File: config.mk
export PLATFORM = ihp-sg13g2
export DESIGN_NAME = dj8_extmem_seq
export DESIGN_NICKNAME = d
export VERILOG_FILES = /design/src/rtl/dj8_extmem_seq.sv
export SDC_FILE = /design/constraint.sdc
export NUM_CORES = 1
export LEC_CHECK = 0
export BUFFER_PORTS_ARGS = -buffer_cell sg13g2_buf_4
export CAP_MARGIN = 20
export CELL_PAD_IN_SITES_DETAIL_PLACEMENT = 1
export CELL_PAD_IN_SITES_GLOBAL_PLACEMENT = 1
export CORE_ASPECT_RATIO = 1.2
export CORE_MARGIN = 20
export CORE_UTILIZATION = 42
export DETAILED_ROUTE_END_ITERATION = 7
export MAX_ROUTING_LAYER = Metal4
export PLACE_DENSITY = 0.77
export SLEW_MARGIN = 40
export SYNTH_ARGS = -nofsm -noshare
export SYNTH_HDL_FRONTEND = slang
export SYNTH_SLANG_ARGS = --single-unit
File: constraint.sdc
create_clock -name clk -period 1.3 [get_ports clk]
set_input_delay 0.26 -clock clk [delete_from_list [all_inputs] [get_ports clk]]
set_output_delay 0.26 -clock clk [all_outputs]
set_load 0.03 [all_outputs]
File: src/rtl/dj8_extmem_seq.sv
// rtl/dj8_extmem_seq.sv - dj8 external-memory bus sequencer (addr hi/lo, wait states, data phase)
module dj8_extmem_seq #(
   parameter int ADDR_W   = 16,
   parameter int WAIT_CYC = 1
) (
   input  logic              clk,
   input  logic              rst_n,
   input  logic              req_valid,
   output logic              req_ready,
   input  logic [ADDR_W-1:0] req_addr,
   input  logic              req_we,
   input  logic [7:0]        req_wdata,
   output logic              rsp_valid,
   output logic [7:0]        rsp_rdata,
   output logic [7:0]        mem_ad_out,
   input  logic [7:0]        mem_d_in,
   output logic [7:0]        mem_d_out,
   output logic [7:0]        mem_d_oe,
   output logic              mem_ale_hi,
   output logic              mem_ale_lo,
   output logic              mem_we_n
);

   typedef enum logic [2:0] {
      S_IDLE,
      S_ADDR_HI,
      S_ADDR_LO,
      S_WAIT,
      S_DATA
   } state_t;

   // WAIT lasts WAIT_CYC cycles: counter starts at WAIT_CYC-1 and leaves on zero
   localparam bit         HAS_WAIT  = (WAIT_CYC > 0);
   localparam logic [2:0] WAIT_LOAD = HAS_WAIT ? 3'(WAIT_CYC - 1) : 3'd0;

   state_t      state_q;
   logic [15:0] addr_q;
   logic        we_q;
   logic [7:0]  wdata_q;
   logic [2:0]  cnt_q;
   logic        ready_q;
   logic        rsp_valid_q;
   logic [7:0]  rdata_q;
   logic [7:0]  ad_q;
   logic        ale_hi_q;
   logic        ale_lo_q;
   logic        we_n_q;
   logic [7:0]  d_out_q;
   logic [7:0]  oe_q;

   // Narrow CPU addresses are zero-padded to the full 16-bit bus address
   logic [15:0] addr_pad_d;
   assign addr_pad_d = 16'(req_addr);

   // Sequencer FSM; every bus output is registered against the state being entered
   always_ff @(posedge clk or negedge rst_n) begin
      if (!rst_n) begin
         state_q     <= S_IDLE;
         addr_q      <= '0;
         we_q        <= 1'b0;
         wdata_q     <= '0;
         cnt_q       <= '0;
         ready_q     <= 1'b1;
         rsp_valid_q <= 1'b0;
         rdata_q     <= '0;
         ad_q        <= '0;
         ale_hi_q    <= 1'b0;
         ale_lo_q    <= 1'b0;
         we_n_q      <= 1'b1;
         d_out_q     <= '0;
         oe_q        <= '0;
      end else begin
         rsp_valid_q <= 1'b0;
         ale_hi_q    <= 1'b0;
         ale_lo_q    <= 1'b0;
         we_n_q      <= 1'b1;
         case (state_q)
            S_IDLE: begin
               if (req_valid && ready_q) begin
                  addr_q   <= addr_pad_d;
                  we_q     <= req_we;
                  wdata_q  <= req_wdata;
                  ready_q  <= 1'b0;
                  ad_q     <= addr_pad_d[15:8];
                  ale_hi_q <= 1'b1;
                  state_q  <= S_ADDR_HI;
               end else begin
                  ad_q <= 8'h00;
               end
            end
            S_ADDR_HI: begin
               ad_q     <= addr_q[7:0];
               ale_lo_q <= 1'b1;
               state_q  <= S_ADDR_LO;
            end
            S_ADDR_LO: begin
               // Write data goes onto the pads from the first cycle after ADDR_LO
               if (we_q) begin
                  d_out_q <= wdata_q;
                  oe_q    <= 8'hFF;
               end
               if (HAS_WAIT) begin
                  cnt_q   <= WAIT_LOAD;
                  state_q <= S_WAIT;
               end else begin
                  we_n_q  <= ~we_q;
                  state_q <= S_DATA;
               end
            end
            S_WAIT: begin
               if (cnt_q == 3'd0) begin
                  we_n_q  <= ~we_q;
                  state_q <= S_DATA;
               end else begin
                  cnt_q <= cnt_q - 3'd1;
               end
            end
            S_DATA: begin
               if (!we_q) begin
                  rdata_q <= mem_d_in;
               end
               ad_q        <= 8'h00;
               d_out_q     <= 8'h00;
               oe_q        <= 8'h00;
               ready_q     <= 1'b1;
               rsp_valid_q <= 1'b1;
               state_q     <= S_IDLE;
            end
            default: begin
               ready_q <= 1'b1;
               ad_q    <= 8'h00;
               oe_q    <= 8'h00;
               d_out_q <= 8'h00;
               state_q <= S_IDLE;
            end
         endcase
      end
   end

   assign req_ready  = ready_q;
   assign rsp_valid  = rsp_valid_q;
   assign rsp_rdata  = rdata_q;
   assign mem_ad_out = ad_q;
   assign mem_ale_hi = ale_hi_q;
   assign mem_ale_lo = ale_lo_q;
   assign mem_we_n   = we_n_q;
   assign mem_d_out  = d_out_q;
   assign mem_d_oe   = oe_q;

endmodule
File: ihp-sg13g2_excerpts/config.mk
# Excerpt of ihp-sg13g2/config.mk
# The design's config.mk overrides what is set with ?=.
export DONT_USE_CELLS += \
sg13g2_lgcp_1 \
sg13g2_sighold \
sg13g2_slgcp_1 \
sg13g2_dfrbp_2
export IO_PLACER_V ?= Metal2
export IO_PLACER_H ?= Metal3
export CORE_MARGIN ?= 17.5
export PLACE_DENSITY ?= 0.65
export MIN_ROUTING_LAYER    ?= Metal2
export MAX_ROUTING_LAYER    ?= Metal5
File: ihp-sg13g2_excerpts/tech.lef
# Excerpt of ihp-sg13g2/lef/sg13g2_tech.lef
LAYER Metal2
  TYPE ROUTING ;
  DIRECTION VERTICAL ;
  PITCH 0.48 ;
  WIDTH 0.20 ;
END Metal2
LAYER Metal3
  TYPE ROUTING ;
  DIRECTION HORIZONTAL ;
  PITCH 0.42 ;
  WIDTH 0.20 ;
END Metal3
LAYER Metal4
  TYPE ROUTING ;
  DIRECTION VERTICAL ;
  PITCH 0.48 ;
  WIDTH 0.20 ;
END Metal4
LAYER Metal5
  TYPE ROUTING ;
  DIRECTION HORIZONTAL ;
  PITCH 0.42 ;
  WIDTH 0.20 ;
END Metal5
# Excerpt of ihp-sg13g2/lef/sg13g2_stdcell.lef
SITE CoreSite
  CLASS CORE ;
  SIZE 0.48 BY 3.78 ;
END CoreSite
File: ihp-sg13g2_excerpts/setRC.tcl
# Excerpt of ihp-sg13g2/setRC.tcl
# kohm/um and pF/um, for estimates until the routed wires are extracted.
set_layer_rc -layer Metal2 -resistance 2.53519E-03 -capacitance 1.69121E-04
set_layer_rc -layer Metal3 -resistance 1.54329E-03 -capacitance 1.82832E-04
set_layer_rc -layer Metal4 -resistance 6.31424E-04 -capacitance 1.66454E-04
set_layer_rc -layer Metal5 -resistance 6.84051E-04 -capacitance 8.57431E-05
set_wire_rc -signal -resistance 2.07259E-03 -capacitance 1.73072E-04
set_wire_rc -clock -resistance 2.48603E-03 -capacitance 1.44812E-04
File: ihp-sg13g2_excerpts/cells.lib
/* Excerpt of the cell library that the flow read, with its values unchanged. It holds, for a
   selection of cell families, the type with the most total area after synthesis of the first run.
   Some cells of the worst setup path after layout of the first run are included. Delay tables are
   given for some arcs of that path, cut to the rows and columns near its slews and loads. Of an
   arc's conditions, only those that set its delay on the path are kept. The other tables are
   samples, cut to their first index points. Other cells, attributes and tables are omitted. */
/* ihp-sg13g2/lib/sg13g2_stdcell_typ_1p20V_25C.lib */
library (sg13g2_stdcell_typ_1p20V_25C) {
  delay_model : table_lookup;
  capacitive_load_unit (1,pf);
  leakage_power_unit : "1pW";
  time_unit : "1ns";
  voltage_unit : "1V";
  nom_temperature : 25;
  nom_voltage : 1.2;
  operating_conditions (sg13g2_stdcell_typ_1p20V_25C) {
    process : 1;
    temperature : 25;
    voltage : 1.2;
  }
  power_lut_template (POWER_7x7ds1) {
    variable_1 : input_transition_time;
    variable_2 : total_output_net_capacitance;
  }
  lu_table_template (TIMING_DELAY_7x7ds1) {
    variable_1 : input_net_transition;
    variable_2 : total_output_net_capacitance;
  }
  power_lut_template (passive_POWER_7x1ds1) {
    variable_1 : input_transition_time;
  }
  cell (sg13g2_and2_1) {
    area : 9.072;
    cell_leakage_power : 137.61;
    pin (X) {
      direction : "output";
      function : "(A*B)";
      max_capacitance : 0.3;
      timing () {
        related_pin : "B";
        timing_sense : positive_unate;
        timing_type : combinational;
        cell_rise (TIMING_DELAY_7x7ds1) {
          index_1 ("0.0186, 0.0966");
          index_2 ("0.001, 0.0234, 0.039");
          values ( \
            "0.0708644, 0.139707, 0.183297", \
            "0.101782, 0.171414, 0.21506" \
          );
        }
      }
    }
    pin (A) {
      direction : "input";
      capacitance : 0.00254256;
      rise_capacitance : 0.00254437;
      fall_capacitance : 0.00254074;
    }
    pin (B) {
      direction : "input";
      capacitance : 0.00253612;
      rise_capacitance : 0.0025895;
      fall_capacitance : 0.00248274;
    }
  }
  cell (sg13g2_buf_1) {
    area : 7.2576;
    cell_leakage_power : 110.317;
    pin (X) {
      direction : "output";
      function : "A";
      max_capacitance : 0.3;
      timing () {
        related_pin : "A";
        timing_sense : positive_unate;
        timing_type : combinational;
        cell_rise (TIMING_DELAY_7x7ds1) {
          index_1 ("0.0186, 0.0966, 0.174");
          index_2 ("0.001, 0.0234, 0.039");
          values ( \
            "0.0497009, 0.115315, 0.158891", \
            "0.0829743, 0.149228, 0.192875", \
            "0.103788, 0.170779, 0.214343" \
          );
        }
      }
    }
    pin (A) {
      direction : "input";
      capacitance : 0.00226339;
      rise_capacitance : 0.00229273;
      fall_capacitance : 0.00223405;
    }
  }
  cell (sg13g2_dfrbpq_1) {
    area : 48.9888;
    cell_leakage_power : 510.516;
    pin (Q) {
      direction : "output";
      function : "IQ";
      max_capacitance : 0.3;
      timing () {
        related_pin : "CLK";
        timing_sense : non_unate;
        timing_type : rising_edge;
        cell_rise (TIMING_DELAY_7x7ds1) {
          index_1 ("0.0186, 0.0966");
          index_2 ("0.001, 0.0234, 0.039");
          values ( \
            "0.156312, 0.221556, 0.264872", \
            "0.193883, 0.259702, 0.303134" \
          );
        }
      }
    }
    pin (CLK) {
      direction : "input";
      capacitance : 0.00276968;
      rise_capacitance : 0.00296935;
      fall_capacitance : 0.00253673;
      internal_power () {
        rise_power (passive_POWER_7x1ds1) {
          index_1 ("0.0186, 0.0966");
          values ( \
            "0.0110468, 0.0106605" \
          );
        }
      }
    }
    pin (D) {
      direction : "input";
      capacitance : 0.00141962;
      rise_capacitance : 0.00140953;
      fall_capacitance : 0.00142972;
    }
    pin (RESET_B) {
      direction : "input";
      capacitance : 0.00508666;
      rise_capacitance : 0.00509659;
      fall_capacitance : 0.00507838;
    }
    ff (IQ,IQN) {
      clear : "RESET_B'";
      clocked_on : "CLK";
      next_state : "D";
    }
  }
  cell (sg13g2_mux2_1) {
    area : 18.144;
    cell_leakage_power : 246.339;
    pin (X) {
      direction : "output";
      function : "(!S*A0)+(S*A1)";
      max_capacitance : 0.3;
      timing () {
        related_pin : "S";
        timing_sense : negative_unate;
        timing_type : combinational;
        when : "(A0 * !A1)";
        cell_rise (TIMING_DELAY_7x7ds1) {
          index_1 ("0.0966, 0.174");
          index_2 ("0.001, 0.0234, 0.039");
          values ( \
            "0.148863, 0.218209, 0.261906", \
            "0.169573, 0.238893, 0.282511" \
          );
        }
      }
      internal_power () {
        related_pin : "S";
        rise_power (POWER_7x7ds1) {
          index_1 ("0.0186, 0.0966, 0.174");
          index_2 ("0.001, 0.0234, 0.039");
          values ( \
            "0.00907677, 0.00945737, 0.00948487", \
            "0.00898543, 0.00934673, 0.00940513", \
            "0.00895423, 0.00924473, 0.00930633" \
          );
        }
      }
    }
    pin (A0) {
      direction : "input";
      capacitance : 0.00278055;
      rise_capacitance : 0.00282301;
      fall_capacitance : 0.00273808;
    }
    pin (A1) {
      direction : "input";
      capacitance : 0.00288461;
      rise_capacitance : 0.0029269;
      fall_capacitance : 0.00284232;
    }
    pin (S) {
      direction : "input";
      capacitance : 0.00505031;
      rise_capacitance : 0.00509659;
      fall_capacitance : 0.00500403;
    }
  }
  cell (sg13g2_nand3_1) {
    area : 9.072;
    cell_leakage_power : 87.1848;
    pin (Y) {
      direction : "output";
      function : "!(A*B*C)";
      max_capacitance : 0.3;
    }
    pin (A) {
      direction : "input";
      capacitance : 0.00287977;
      rise_capacitance : 0.00291574;
      fall_capacitance : 0.0028438;
    }
    pin (B) {
      direction : "input";
      capacitance : 0.00300949;
      rise_capacitance : 0.00311491;
      fall_capacitance : 0.00290407;
    }
    pin (C) {
      direction : "input";
      capacitance : 0.00297917;
      rise_capacitance : 0.00310025;
      fall_capacitance : 0.00285809;
    }
  }
  cell (sg13g2_nand3b_1) {
    area : 12.7008;
    pin (Y) {
      direction : "output";
      function : "!(!A_N*B*C)";
      max_capacitance : 0.3;
      timing () {
        related_pin : "B";
        timing_sense : negative_unate;
        timing_type : combinational;
        cell_fall (TIMING_DELAY_7x7ds1) {
          index_1 ("0.0966, 0.174");
          index_2 ("0.001, 0.0234");
          values ( \
            "0.0810279, 0.225939", \
            "0.0980159, 0.25704" \
          );
        }
      }
    }
    pin (A_N) {
      direction : "input";
      capacitance : 0.00222256;
      rise_capacitance : 0.00225252;
      fall_capacitance : 0.00219259;
    }
    pin (B) {
      direction : "input";
      capacitance : 0.00297309;
      rise_capacitance : 0.00307879;
      fall_capacitance : 0.00286738;
    }
    pin (C) {
      direction : "input";
      capacitance : 0.00298984;
      rise_capacitance : 0.00311115;
      fall_capacitance : 0.00286853;
    }
  }
}
# Yosys cells after proc, flatten, opt, wreduce, memory -nomap -nowiden
# Index checks and enable logic that the tools add are counted.
# Widths: inputs -> output; s select.
dict set report totals {
  in_bits 36
  ram_bits 0
  latchBits 0
  register_bits 60
  mem_bits_ro 0
  mem_count 0
  elab_cells 58
  output_inout_bits 37
}
dict set report op_classes {
  n_eq_ne 8
  mul 0
  bitwise 3
  mux 19
  add_sub_neg 1
  n_reduce_logical 13
  div 0
  n_shift 0
  order_cmp 0
}
# operator count
set op_table {}
lappend op_table {{$pmux 8 s2} 2}
lappend op_table {{$mux 8} 3}
lappend op_table {{$pmux 8 s3} 1}
lappend op_table {{$pmux 3 s4} 1}
lappend op_table {{$reduce_and 2->1} 6}
lappend op_table {{$mux 3} 3}
lappend op_table {{$ne 2x2->1 const B} 4}
lappend op_table {{$mux 1} 7}
lappend op_table {{$eq 3x2->1 const B} 2}
lappend op_table {{$logic_not 3->1} 2}
lappend op_table {{$pmux 3 s2} 1}
lappend op_table {{$reduce_or 3->1} 2}
lappend op_table {{$eq 3x1->1 const B} 1}
lappend op_table {{$eq 3x3->1 const B} 1}
lappend op_table {{$not 1->1} 3}
lappend op_table {{$sub 3x1->3 const B} 1}
lappend op_table {{$pmux 1 s2} 1}
lappend op_table {{$reduce_bool 2->1} 1}
lappend op_table {{$reduce_or 2->1} 1}
lappend op_table {{$logic_and 1x1->1} 1}

# Depth between registers and ports, before layout
# Gate-level depths: netlist of the first run.
dict set report logic_depth {
  ltp_word 4
  depth_mapped 6
  depth_no_buf 3
}

# Worst setup path before layout of the first run
# Ideal clock, no wire load.
dict set report synth_path {
  path_type {input -> register}
  from {input req_valid}
  to {register we_q}
  required_ns 1.178
  t_arrival_ns 0.917
  path_buffers 3
  setup_ns 0.122
  stages 6
  path_slack_ns 0.261
  path_cell_list {nor2b_1 buf_2 and3_1 buf_8 buf_16 mux2_1}
}
dict set report synth_via {
  elab_chain_len 2
}
# item line
set synth_rtl {}
lappend synth_rtl {{start: declaration} 8} ;# input logic req_valid,
lappend synth_rtl {{$logic_and 1x1->1} 79} ;# if (req_valid && ready_q) begin
lappend synth_rtl {{$reduce_and 2->1 (no line)} n/a}
lappend synth_rtl {{end signal: assignment} 81} ;# we_q <= req_we;
lappend synth_rtl {{end: declaration} 38} ;# logic we_q;
# No other way between the ends.
# A chain may end at the register's enable or synchronous reset.

# Final worst setup path of the first run
dict set report layout_path {
  from {register state_q[1]}
  to {register d_out_q[0] (netlist: mem_d_out[0])}
}
dict set report layout_via {
  elab_chain_len 4
  elab_cells_between_ends 9
  cone_classes {4 x eq/ne; 1 x mux; 1 x bitwise; 3 x reduce/logical}
}
# item line
set layout_rtl {}
lappend layout_rtl {{start: declaration} 36} ;# state_t state_q;
lappend layout_rtl {{start signal: assignment} 58} ;# state_q <= S_IDLE;
lappend layout_rtl {{start signal: assignment} 86} ;# state_q <= S_ADDR_HI;
lappend layout_rtl {{start signal: assignment} 94} ;# state_q <= S_ADDR_LO;
lappend layout_rtl {{$eq 3x2->1 (tied with other cells)} 77} ;# case (state_q)
lappend layout_rtl {{$reduce_or 3->1 (no line)} n/a}
lappend layout_rtl {{$not 1->1 (no line)} n/a}
lappend layout_rtl {{$reduce_and 2->1 (no line)} n/a}
lappend layout_rtl {{end signal: assignment} 99} ;# d_out_q <= wdata_q;
lappend layout_rtl {{end: declaration} 48} ;# logic [7:0] d_out_q;
# Parallel ways exist; a longest one is shown, timed or not.

# Cells and area after synthesis of the first run, for the excerpt's cell types
# cell_type count total_area_um2
set synth_cell_usage {}
lappend synth_cell_usage {dfrbpq_1 53 2596.4}
lappend synth_cell_usage {mux2_1 33 598.8}
lappend synth_cell_usage {nand3_1 18 163.3}
lappend synth_cell_usage {and2_1 9 81.6}
lappend synth_cell_usage {buf_1 11 79.8}
lappend synth_cell_usage {nand3b_1 2 25.4}
lappend synth_cell_usage {{other types (19)} 55 566.1}
lappend synth_cell_usage {total 181 4111.4}

# Slew, load and delay along the final worst setup path of the first run
# Loads are pin plus wire capacitance. Wire resistance can move a delay away from a plain table lookup.
dict set report layout_path_start {
  path_type {register -> register}
  launch_clock_arrival_ns 0.2354
}
# cell_type pins edge_in_out wire_delay_in_ns in_slew_ns fanout load_pF cell_delay_ns out_arrival_ns
set layout_path_arcs {}
lappend layout_path_arcs {dfrbpq_1 {CLK to Q} {rise to rise} 0.0000 0.0494 4 0.0210 0.2294 0.4648}
lappend layout_path_arcs {buf_1 {A to X} {rise to rise} 0.0004 0.0925 6 0.0238 0.1486 0.6138}
lappend layout_path_arcs {nand3b_1 {B to Y} {rise to fall} 0.0001 0.1036 2 0.0074 0.1240 0.7379}
lappend layout_path_arcs {buf_1 {A to X} {fall to fall} 0.0001 0.0911 7 0.0498 0.1981 0.9361}
lappend layout_path_arcs {mux2_1 {S to X} {fall to rise} 0.0010 0.1586 1 0.0066 0.1826 1.1197}
lappend layout_path_arcs {and2_1 {B to X} {rise to rise} 0.0001 0.0444 1 0.0048 0.0927 1.2125}
dict set report layout_path_end {
  t_arrival_ns 1.2126
  required_ns 1.4206
  path_slack_ns 0.2081
}

==> results of run 1 <==
power breakdown:
group          internal, W  switching [W]
Sequential         0.00312       0.000245
Combinational      0.00102        0.00102
Clock             0.000262       0.000323
Total              0.00440        0.00159
cell usage after synthesis (2+ instances only):
cell and count:
buf_1 11, nand3_1 18, buf_8 3, inv_1 6
buf_2 3, nor2b_1 2, o21ai_1 4, nor2_1 4
dfrbpq_1 53, and2_1 9, mux2_1 33, nand3b_1 2
nand4_1 10, a21oi_1 3, nand2_1 10
metrics by stage:
step	cell area [sq um]	power (W)	hold slack [ns]
final	5270	0.00599	0.210
after global placement	5120	0.00545	0.279
after CTS	5270	0.00607	0.200
after floorplan	4110	0.00471	0.265
after global routing	5270	0.00629	0.188
after detailed placement	5120	0.00548	0.285
state kept, by name, indices dropped and copies added (netlist names):
register	count
mem_ad_out	8
rsp_rdata	8
mem_ale_hi	1
state_q	3
mem_d_oe	1
mem_d_out	8
wdata_q	8
mem_ale_lo	1
we_q	1
cnt_q	3
addr_q	8
req_ready	1
rsp_valid	1
mem_we_n	1
layout make-up:
cell class	count	area share [%]
clock buffers	9	2.48
clock inverters	3	0.310
flip-flops and latches	53	49.3
repair buffers	98	23.4
multi-input cells	103	23.8
inverters	7	0.757
worst register-to-register path, stage by stage, from the launching register on:
cell and delay [ns]:
dfrbpq_1 0.23, buf_1 0.15, nand3b_1 0.12, buf_1 0.20, mux2_1 0.18, and2_1 0.09
kinds of logic after synthesis:
group,Yosys count
AOI/OAI and AO/OA,8
buffers and inverters,25
DFF,53
muxes,33
and+or+nand+nor,62
layout by cell type, fill, tap and decap left out:
master,synthesis,final
buf_4,0,81
dfrbpq_1,53,53
mux2_1,33,33
buf_1,11,25
nand3_1,18,18
nand4_1,10,10
nand2_1,10,10
inv_1,6,9
and2_1,9,9
nor2_1,4,4
o21ai_1,4,4
a21oi_1,3,3
nor2b_1,2,2
nand3b_1,2,2
and4_1,1,1
inv_2,1,1
nor2_2,1,1
and3_1,1,1
nor3_1,1,1
or2_1,1,1
nand2b_1,1,1
or3_1,1,1
a21o_1,1,1
buf_2,3,1
worst max path at each step:
stage	start	depth (start not counted)	end
6_report	state_q[1]	5	mem_d_out[0]
5_1_grt	state_q[2]	5	mem_ad_out[7]
4_1_cts	state_q[1]	5	mem_d_out[0]
3_5_place_dp	req_valid	5	addr_q[3]
3_3_place_gp	req_valid	5	addr_q[7]
2_1_floorplan	req_valid	6	we_q
metal layers:
metal | vias up | wire length [um] | track usage (%)
Metal3 | 9 | 3340 | 8.60
Metal2 | 680 | 4510 | 15.9
Metal1 | 847 | - | -
Metal4 | 0 | 62 | 0
Metal5 | - | 0 | -
==> impl_metrics.csv, run 1 <==
group,metric,value,unit
synth,ys_types,25,
global_routing,grt_use_total,8.21,%
synth,synth_top_area_cell,"dfrbpq_1",
placement,place_inst,261,
finish,nets,308,
worst_setup_path,path_cells,"buf_1 -> nand3b_1 -> buf_1 -> mux2_1 -> and2_1",
worst_setup_path,cp.required,1.42,ns
placement,place.gp.congestion,0.685,
finish,antenna_cells,0,
worst_setup_path,cp-start-kind,"register",
synth,yosys-mux-area-fraction,14.6,%
clock_network,clockBufferDepth,2,
clock_network,root_buffer,"buf_4",
die,die_w,130,um
clock_network,hold_buffers,0,
worst_setup_path,r2r-start,"state_q[1]",
finish,area_growth,28.2,%
finish,instances_no_fill,273,
route,antenna_left,0,
clock_network,path_clk_slew,0.05,ns
worst_setup_path,rrSetupSlack,0.21,ns
sta,worstMarginPinSlew,0.268,ns
die,tapCellCount,0,
die,die_area,19300,sq um
finish,drive_gt1_share,30.8,%
route,route.vias.total,1536,
placement,place_ws,0.118,ns
synth,synth_top_area_share,63.2,%
die,rows,27,
global_routing,grt_pass1_wl,12.1,mm
die,core,9160,sq um
worst_setup_path,cpLargestDelayFamily,"buffers and inverters",
sta,max_freq,0.916,GHz
synth,synthTopCellsByArea,"dfrbpq_1 (63%), mux2_1 (15%), nand3_1 (4.0%), nand4_1 (2.6%), and2_1 (2.0%)",
worst_setup_path,r2r_cells,5,
synth,syn_avg_cell_area,22.7,sq um
sta,slew_violations,0,
route,drc,0,
sta,drv_fanout,0,
worst_setup_path,crit_fanout,7,
synth,synth_top_flop_cell,"dfrbpq_1",
sta,hold_viol,0,
status,status,"finished clean",
sta,grt_setup_unrepaired,"false",
die,io_pins,73,
placement,io_buffers,72,
synth,synth_compound_area_share,1.85,%
clock_network,clkLatencyLatePin,0.24,ns
synth,synth_simple_gate_area_share,14.0,%
pwr,powerDensity,1140,nW/um^2
placement,hpwlAfterDp,6.54,mm
synth,ys_seq_area_share,63.2,%
synth,synth-xor-area-share,0,%
clock_network,cts_tree,"done",
route,wire_per_inst,29.0,um
clock_network,postCtsSetupBuffers,0,
global_routing,grt-ovfl-total,0,
die,dieHeight,148,um
finish,multi_input_area,1250,sq um
worst_hold_path,worst_hold_path_type,"primary input to register",
route,post_drt_via_cell_ratio,5.63,
sta,fin_ws,0.208,ns
finish,fillers,567,
pwr,power.leakage,258,nW
worst_hold_path,worstHoldStart,"req_addr[13]",
worst_setup_path,crit_type,"register to register",
clock_network,cts_resized,0,
sta,slew_headroom,89.3,%
route,drt_wl_total,7.91,mm
worst_hold_path,min_to,"mem_ad_out[5]",
sta,setup_viol,0,
sta,fin_skew,0.00563,ns
route,drt_iter0_drc,53,
sta,tns,0,ns
worst_hold_path,whs_path_depth,3,
finish,final_core_utilization,57.5,%
global_routing,antenna_found_initial,0,
synth,yosys_warnings,1,
worst_setup_path,cp_slowest_stage_delay,0.23,ns
job,max_cap_viol_count,0,
worst_setup_path,end_kind,"register",
clock_network,cts_buffers,9,
worst_setup_path,r2r-end,"mem_d_out[0]",
worst_setup_path,slowest_stage,"dfrbpq_1",
global_routing,first_global_vias,1775,
synth,synthesis.nets,217,
synth,synth_comb_area_leader,"multiplexers",
worst_setup_path,critPathArrivalTime,1.21,ns
synth,ys_ff_latch,53,
pwr,peakVddDrop,7.95,mV
worst_setup_path,crit_path_frequent_cell,"buf_1",
worst_setup_path,crit_buf_inv,2,
global_routing,grt_max_degree,9,
finish,regArea,2600,sq um
clock_network,clock-sinks,53,
sta,min_period,1.09,ns
clock_network,cts_max_level,3,
route,first_pass_iters,4,
sta,finalCritPeriodShare,84.0,%
synth,netlist_area,4110,sq um
synth,syn_inst,181,
die,start_util,44.9,%
Power figures use the tool's default switching activity.
==> inputs of run 2 (changes only) <==
--- a/config.mk
+++ b/config.mk
@@ -11,10 +11,10 @@
 export CELL_PAD_IN_SITES_GLOBAL_PLACEMENT = 1
 export CORE_ASPECT_RATIO = 1.2
 export CORE_MARGIN = 20
-export CORE_UTILIZATION = 42
+export CORE_UTILIZATION = 38
 export DETAILED_ROUTE_END_ITERATION = 7
 export MAX_ROUTING_LAYER = Metal4
-export PLACE_DENSITY = 0.77
+export PLACE_DENSITY = 0.73
 export SLEW_MARGIN = 40
 export SYNTH_ARGS = -nofsm -noshare
 export SYNTH_HDL_FRONTEND = slang
==> constraint.sdc (replaced) <==
create_clock -name clk -period 0.9 [get_ports clk]
set_input_delay 0.18 -clock clk [delete_from_list [all_inputs] [get_ports clk]]
set_output_delay 0.18 -clock clk [all_outputs]
set_load 0.03 [all_outputs]
==> run 2 against run 1 <==
Net effect:
- hold slack worse by 0.077 ns
- wire length up 4.1%
- count of clock-buffer cells in the layout unchanged
- sequential share of layout area down 2.1 points
- sequential power up 44%
- combinational power up 64%
- flip-flop and latch count unchanged
- global-route usage down 0.38 points
- critical path depth unchanged
- die area up 7.4%
==> impl_metrics.csv, run 2 (synthesis results as in run 1) <==
group,metric,value,unit
status,status,"finished clean",
finish,layout_commonest_cell,"buf_4",
pwr,power.total,0.00906,W
clock_network,cts_buffers,9,
clock_network,cts_max_level,3,
worst_setup_path,cp-start-kind,"register",
pwr,p_sw,0.00239,W
route,antenna_left,0,
sta,setup_viol,0,
die,tapCellCount,0,
placement,place_inst,268,
global_routing,antenna_found_initial,0,
route,route.vias.total,1586,
pwr,p_clk_share,9.6,%
finish,instances_no_fill,282,
clock_network,path_clk_slew,0.05,ns
global_routing,grt_use_total,7.83,%
job,max_cap_viol_count,0,
worst_setup_path,cp_slowest_stage_delay,0.20,ns
clock_network,clock-sinks,53,
pwr,internal_power,0.00667,W
sta,worst_hold_slack,0.133,ns
route,drc,0,
route,first_pass_iters,3,
worst_setup_path,end_kind,"register",
sta,slew_violations,0,
clock_network,clkLatencyLatePin,0.23,ns
clock_network,cts_tree,"done",
global_routing,first_global_vias,1843,
sta,max_freq,1.15,GHz
sta,drv_fanout,0,
pwr,powerDensity,1650,nW/um^2
route,post_drt_via_cell_ratio,5.62,
die,start_util,39.7,%
die,io_pins,73,
sta,worstMarginPinSlew,0.169,ns
route,wire_per_inst,29.2,um
finish,drive_gt1_share,39.0,%
placement,place_ws,-0.0742,ns
global_routing,grt-ovfl-total,0,
clock_network,clockBufferDepth,2,
clock_network,root_buffer,"buf_4",
worst_setup_path,path_cells,"buf_8 -> nand3b_1 -> buf_8 -> mux2_1 -> and2_1",
sta,fin_ws,0.0305,ns
worst_setup_path,crit_path_frequent_cell,"buf_8",
die,die_w,135,um
finish,nets,317,
sta,grt_setup_unrepaired,"true",
finish,fillers,656,
placement,io_buffers,72,
clock_network,hold_buffers,0,
worst_setup_path,critPathArrivalTime,0.99,ns
die,core,10400,sq um
die,die_area,20800,sq um
sta,hold_viol,0,
die,rows,29,
worst_hold_path,worst_hold_path_type,"primary input to register",
finish,final_core_utilization,53.1,%
sta,fin_skew,0.00393,ns
global_routing,grt_pass1_wl,12.4,mm
pwr,p_seq_share,53.4,%
worst_setup_path,slowest_stage,"dfrbpq_2",
worst_setup_path,crit_buf_inv,2,
worst_setup_path,cpLargestDelayFamily,"simple AND/OR/NAND/NOR gates",
worst_setup_path,cp.required,1.02,ns
pwr,swShare,26.4,%
placement,hpwlAfterDp,6.73,mm
pwr,combPwrFrac,37.0,%
placement,place.gp.congestion,0.620,
die,dieHeight,154,um
pwr,peakVddDrop,9.74,mV
sta,finalCritPeriodShare,96.6,%
finish,area_growth,34.0,%
sta,slew_headroom,93.3,%
worst_setup_path,crit_fanout,8,
route,drt_wl_total,8.24,mm
global_routing,grt_max_degree,9,
pwr,power.leakage,324,nW
worst_setup_path,crit_type,"register to register",
route,drt_iter0_drc,56,
sta,min_period,0.869,ns
finish,antenna_cells,0,
finish,layout_common_cells,"buf_4 (88), dfrbpq_1 (51), mux2_1 (33), nand3_1 (18), buf_1 (12)",
## run 2: layer usage
layer | share of wire (%) | wire [um] | GRT usage [%] | vias to the layer above
Metal2 | 57 | 4690 | 14.9 | 713
Metal3 | 43 | 3520 | 8.39 | 8
Metal5 | 0 | 0 | - | -
Metal4 | 0.33 | 27 | 0 | 0
Metal1 | - | - | - | 865
## run 2: through the flow
| step | TNS, ns | instance area [sq um] |
|---|---|---|
| finish | 0 | 5510 |
| global placement | -0.884 | 5290 |
| global route | -0.0642 | 5510 |
| detailed placement | -1.46 | 5290 |
| CTS | -0.00633 | 5470 |
| floorplan | -0.705 | 4110 |
## run 2: final cells by class
cell class                      count  area (sq um)  area share [%]
Multi-Input combinational cell    103          1260            22.8
Timing Repair Buffer              107          1470            26.6
Clock buffer                        9           131            2.37
Clock inverter                      3          16.3           0.296
Inverter                            7          39.9           0.725
Sequential cell                    53          2600            47.2
## run 2: worst register-to-register path: cells and delay by family, from the launching register on
| family | cells | stage delay [ns] |
|---|---|---|
| and+or+nand+nor | 2 | 0.21 |
| muxes | 1 | 0.13 |
| buffers and inverters | 2 | 0.20 |
| DFF | 1 | 0.20 |
## run 2: power by group through the flow
stage,Sequential (W),Combinational [W],Clock (W)
6_report,0.00484,0.00335,0.000870
5_1_grt,0.00491,0.00360,0.000977
4_1_cts,0.00485,0.00333,0.000896
3_5_place_dp,0.00489,0.00325,0
3_3_place_gp,0.00487,0.00320,0
2_1_floorplan,0.00520,0.00160,0
## run 2: final timing paths
path | slack [ns] | endpoint | startpoint | depth (start not counted)
max in group asynchronous | 0.48 | state_q[0] | rst_n | 3
min in group asynchronous | 0.17 | mem_ad_out[4] | rst_n | 1
setup / recovery | 0.03 | mem_d_out[4] | state_q[1] | 5
hold / removal | 0.13 | wdata_q[0] | req_wdata[0] | 2
hold reg to reg | 0.29 | mem_d_oe[6] | state_q[2] | 1
setup reg to reg | 0.03 | mem_d_out[4] | state_q[1] | 5
## run 2: repair_timing
item	in CTS	in global routing
pin swaps	1	3
gates resized for setup	6	8
cloned	0	0
setup buffers	2	0
endpoints found under the setup margin	23	42
==> inputs of run 3 (changes only) <==
--- a/config.mk
+++ b/config.mk
@@ -6,15 +6,16 @@
 export NUM_CORES = 1
 export LEC_CHECK = 0
 export BUFFER_PORTS_ARGS = -buffer_cell sg13g2_buf_4
-export CAP_MARGIN = 20
 export CELL_PAD_IN_SITES_DETAIL_PLACEMENT = 1
 export CELL_PAD_IN_SITES_GLOBAL_PLACEMENT = 1
 export CORE_ASPECT_RATIO = 1.2
 export CORE_MARGIN = 20
 export CORE_UTILIZATION = 38
 export DETAILED_ROUTE_END_ITERATION = 7
+export GPL_TIMING_DRIVEN = 0
 export MAX_ROUTING_LAYER = Metal4
 export PLACE_DENSITY = 0.73
+export REMOVE_ABC_BUFFERS = 1
 export SLEW_MARGIN = 40
 export SYNTH_ARGS = -nofsm -noshare
 export SYNTH_HDL_FRONTEND = slang
==> run 3 against run 2 <==
Net effect:
- the flow now finishes with violations (negative setup slack)
- die area is the same
- critical path depth is 2 higher
- largest cell class unchanged
- clock power up 0.6%
- largest power group unchanged
- non-clock buffer count unchanged
- wire length is 5.9% higher
- count of clock-buffer cells in the layout stayed put
- maximum frequency is 16% lower
==> impl_metrics.csv, run 3 (synthesis results as in run 1) <==
group,metric,value,unit
sta,fin_ws,-0.132,ns
worst_setup_path,cp.required,1.02,ns
worst_setup_path,crit_type,"register to register",
clock_network,clock-sinks,53,
clock_network,cts_tree,"done",
die,tapCellCount,0,
sta,drv_fanout,0,
die,io_pins,73,
route,post_drt_via_cell_ratio,5.81,
placement,place_inst,260,
finish,instances_no_fill,282,
worst_hold_path,worst_hold_path_type,"primary input to register",
route,top_layer,"Metal4",
finish,layout_common_cells,"buf_4 (84), dfrbpq_1 (50), mux2_1 (33), nand3_1 (18), buf_1 (17)",
pwr,powerDensity,1660,nW/um^2
route,drt_iter0_drc,35,
die,start_util,39.7,%
sta,min_period,1.03,ns
sta,max_freq,0.969,GHz
sta,setup_viol,42,
clock_network,cts_max_level,3,
finish,nets,317,
clock_network,cts_buffers,9,
sta,finalCritPeriodShare,115,%
pwr,combPwrFrac,38.0,%
route,drc,0,
route,route.metal4.wl,49,um
global_routing,antenna_found_initial,0,
sta,grt_setup_unrepaired,"true",
route,wl_metal3,3.51,mm
status,status,"complete, but fails checks",
clock_network,clockBufferDepth,2,
status,violations,"negative setup slack",
pwr,p_sw,0.00245,W
die,dieHeight,154,um
route,route.vias.total,1638,
placement,place.gp.congestion,0.646,
die,core,10400,sq um
route,wl_metal2,5.16,mm
clock_network,path_clk_slew,0.05,ns
pwr,peakVddDrop,11.8,mV
sta,slew_headroom,90.6,%
pwr,p_seq_share,52.5,%
worst_setup_path,critPathArrivalTime,1.15,ns
worst_setup_path,crit_buf_inv,4,
pwr,internal_power,0.00678,W
sta,hold_viol,0,
finish,fillers,633,
die,die_w,135,um
worst_setup_path,slowest_stage,"dfrbpq_2",
global_routing,grt_max_degree,9,
route,drt_wl_total,8.72,mm
pwr,p_clk_share,9.5,%
clock_network,hold_buffers,0,
finish,final_core_utilization,53.6,%
route,antenna_left,0,
worst_setup_path,cp-start-kind,"register",
placement,io_buffers,72,
worst_setup_path,path_cells,"buf_8 -> nor2_2 -> buf_8 -> and3_2 -> buf_8 -> buf_16 -> mux2_1",
die,die_area,20800,sq um
worst_setup_path,cpLargestDelayFamily,"buffers and inverters",
global_routing,first_global_vias,1873,
finish,multi_input_area,1260,sq um
global_routing,grt_pass1_wl,13.3,mm
finish,regArea,2600,sq um
sta,fin_skew,0.00387,ns
sta,tns,-3.76,ns
pwr,power.total,0.00923,W
worst_setup_path,cp_slowest_stage_delay,0.20,ns
finish,layout_commonest_cell,"buf_4",
clock_network,clkLatencyLatePin,0.23,ns
sta,slew_violations,0,
placement,hpwlAfterDp,6.73,mm
route,wire_per_inst,30.9,um
pwr,swShare,26.6,%
worst_setup_path,crit_path_frequent_cell,"buf_8",
die,rows,29,
clock_network,root_buffer,"buf_4",
finish,antenna_cells,0,
finish,area_growth,35.2,%
worst_setup_path,crit_fanout,8,
finish,drive_gt1_share,37.6,%
job,max_cap_viol_count,0,
sta,worstMarginPinSlew,0.235,ns
worst_setup_path,end_kind,"register",
global_routing,grt_use_total,8.30,%
pwr,power.leakage,326,nW
route,first_pass_iters,4,
global_routing,grt-ovfl-total,0,
-- run 3: worst paths after layout --
| path | cells after the start | endpoint | start | slack [ns] |
|---|---|---|---|---|
| worst max-delay path | 7 | wdata_q[2] | state_q[0] | -0.13 |
| worst min-delay path | 3 | mem_ad_out[3] | req_addr[11] | 0.13 |
| worst max register to register | 7 | wdata_q[2] | state_q[0] | -0.13 |
| worst min register to register | 2 | cnt_q[2] | cnt_q[2] | 0.30 |
| max in group asynchronous | 4 | mem_we_n | rst_n | 0.10 |
| min in group asynchronous | 3 | state_q[0] | rst_n | 0.49 |
-- run 3: area by class of cell --
type / count / area share, %
sequential: 53 / 46.8
multi-input combinational: 103 / 22.6
timing repair buffer: 107 / 27.3
inverter: 7 / 0.718
clock buffer: 9 / 2.35
clock inverter: 3 / 0.294
-- run 3: per-stage QoR --
stage | setup WS, ns | instance area, sq um | hold WS [ns]
after floorplan | -0.313 | 3890 | 0.265
after global placement | -0.770 | 4930 | 0.280
after detailed placement | -0.785 | 5110 | 0.287
after CTS | -0.123 | 5480 | 0.125
after global routing | -0.171 | 5560 | 0.107
final | -0.132 | 5560 | 0.134
-- run 3: power groups by stage --
stage	Combinational, W	Sequential (W)	Clock (W)
3_3_place_gp	0.00281	0.00496	0
4_1_cts	0.00343	0.00486	0.000902
6_report	0.00351	0.00485	0.000875
5_1_grt	0.00378	0.00493	0.000977
2_1_floorplan	0.00112	0.00542	0
3_5_place_dp	0.00309	0.00487	0
-- run 3: per-layer routing --
layer   GRT usage [%]  up-vias
Metal1              -      866
Metal2           16.4      758
Metal3           8.48       14
Metal4              0        0
Metal5              -        -
-- run 3: what timing repair did --
item,CTS,global route
endpoints found under the hold margin,0,0
cloned,0,0
setup endpoints to repair,58,55
pin swaps,2,2
resized for setup,30,9
setup buffers,10,4
-- run 3: worst reg2reg max path, stage delays in order (launching register included) --
cell and delay, ns:
dfrbpq_2 0.20, buf_8 0.08, nor2_2 0.09, buf_8 0.09
and3_2 0.14, buf_8 0.09, buf_16 0.07, mux2_1 0.15
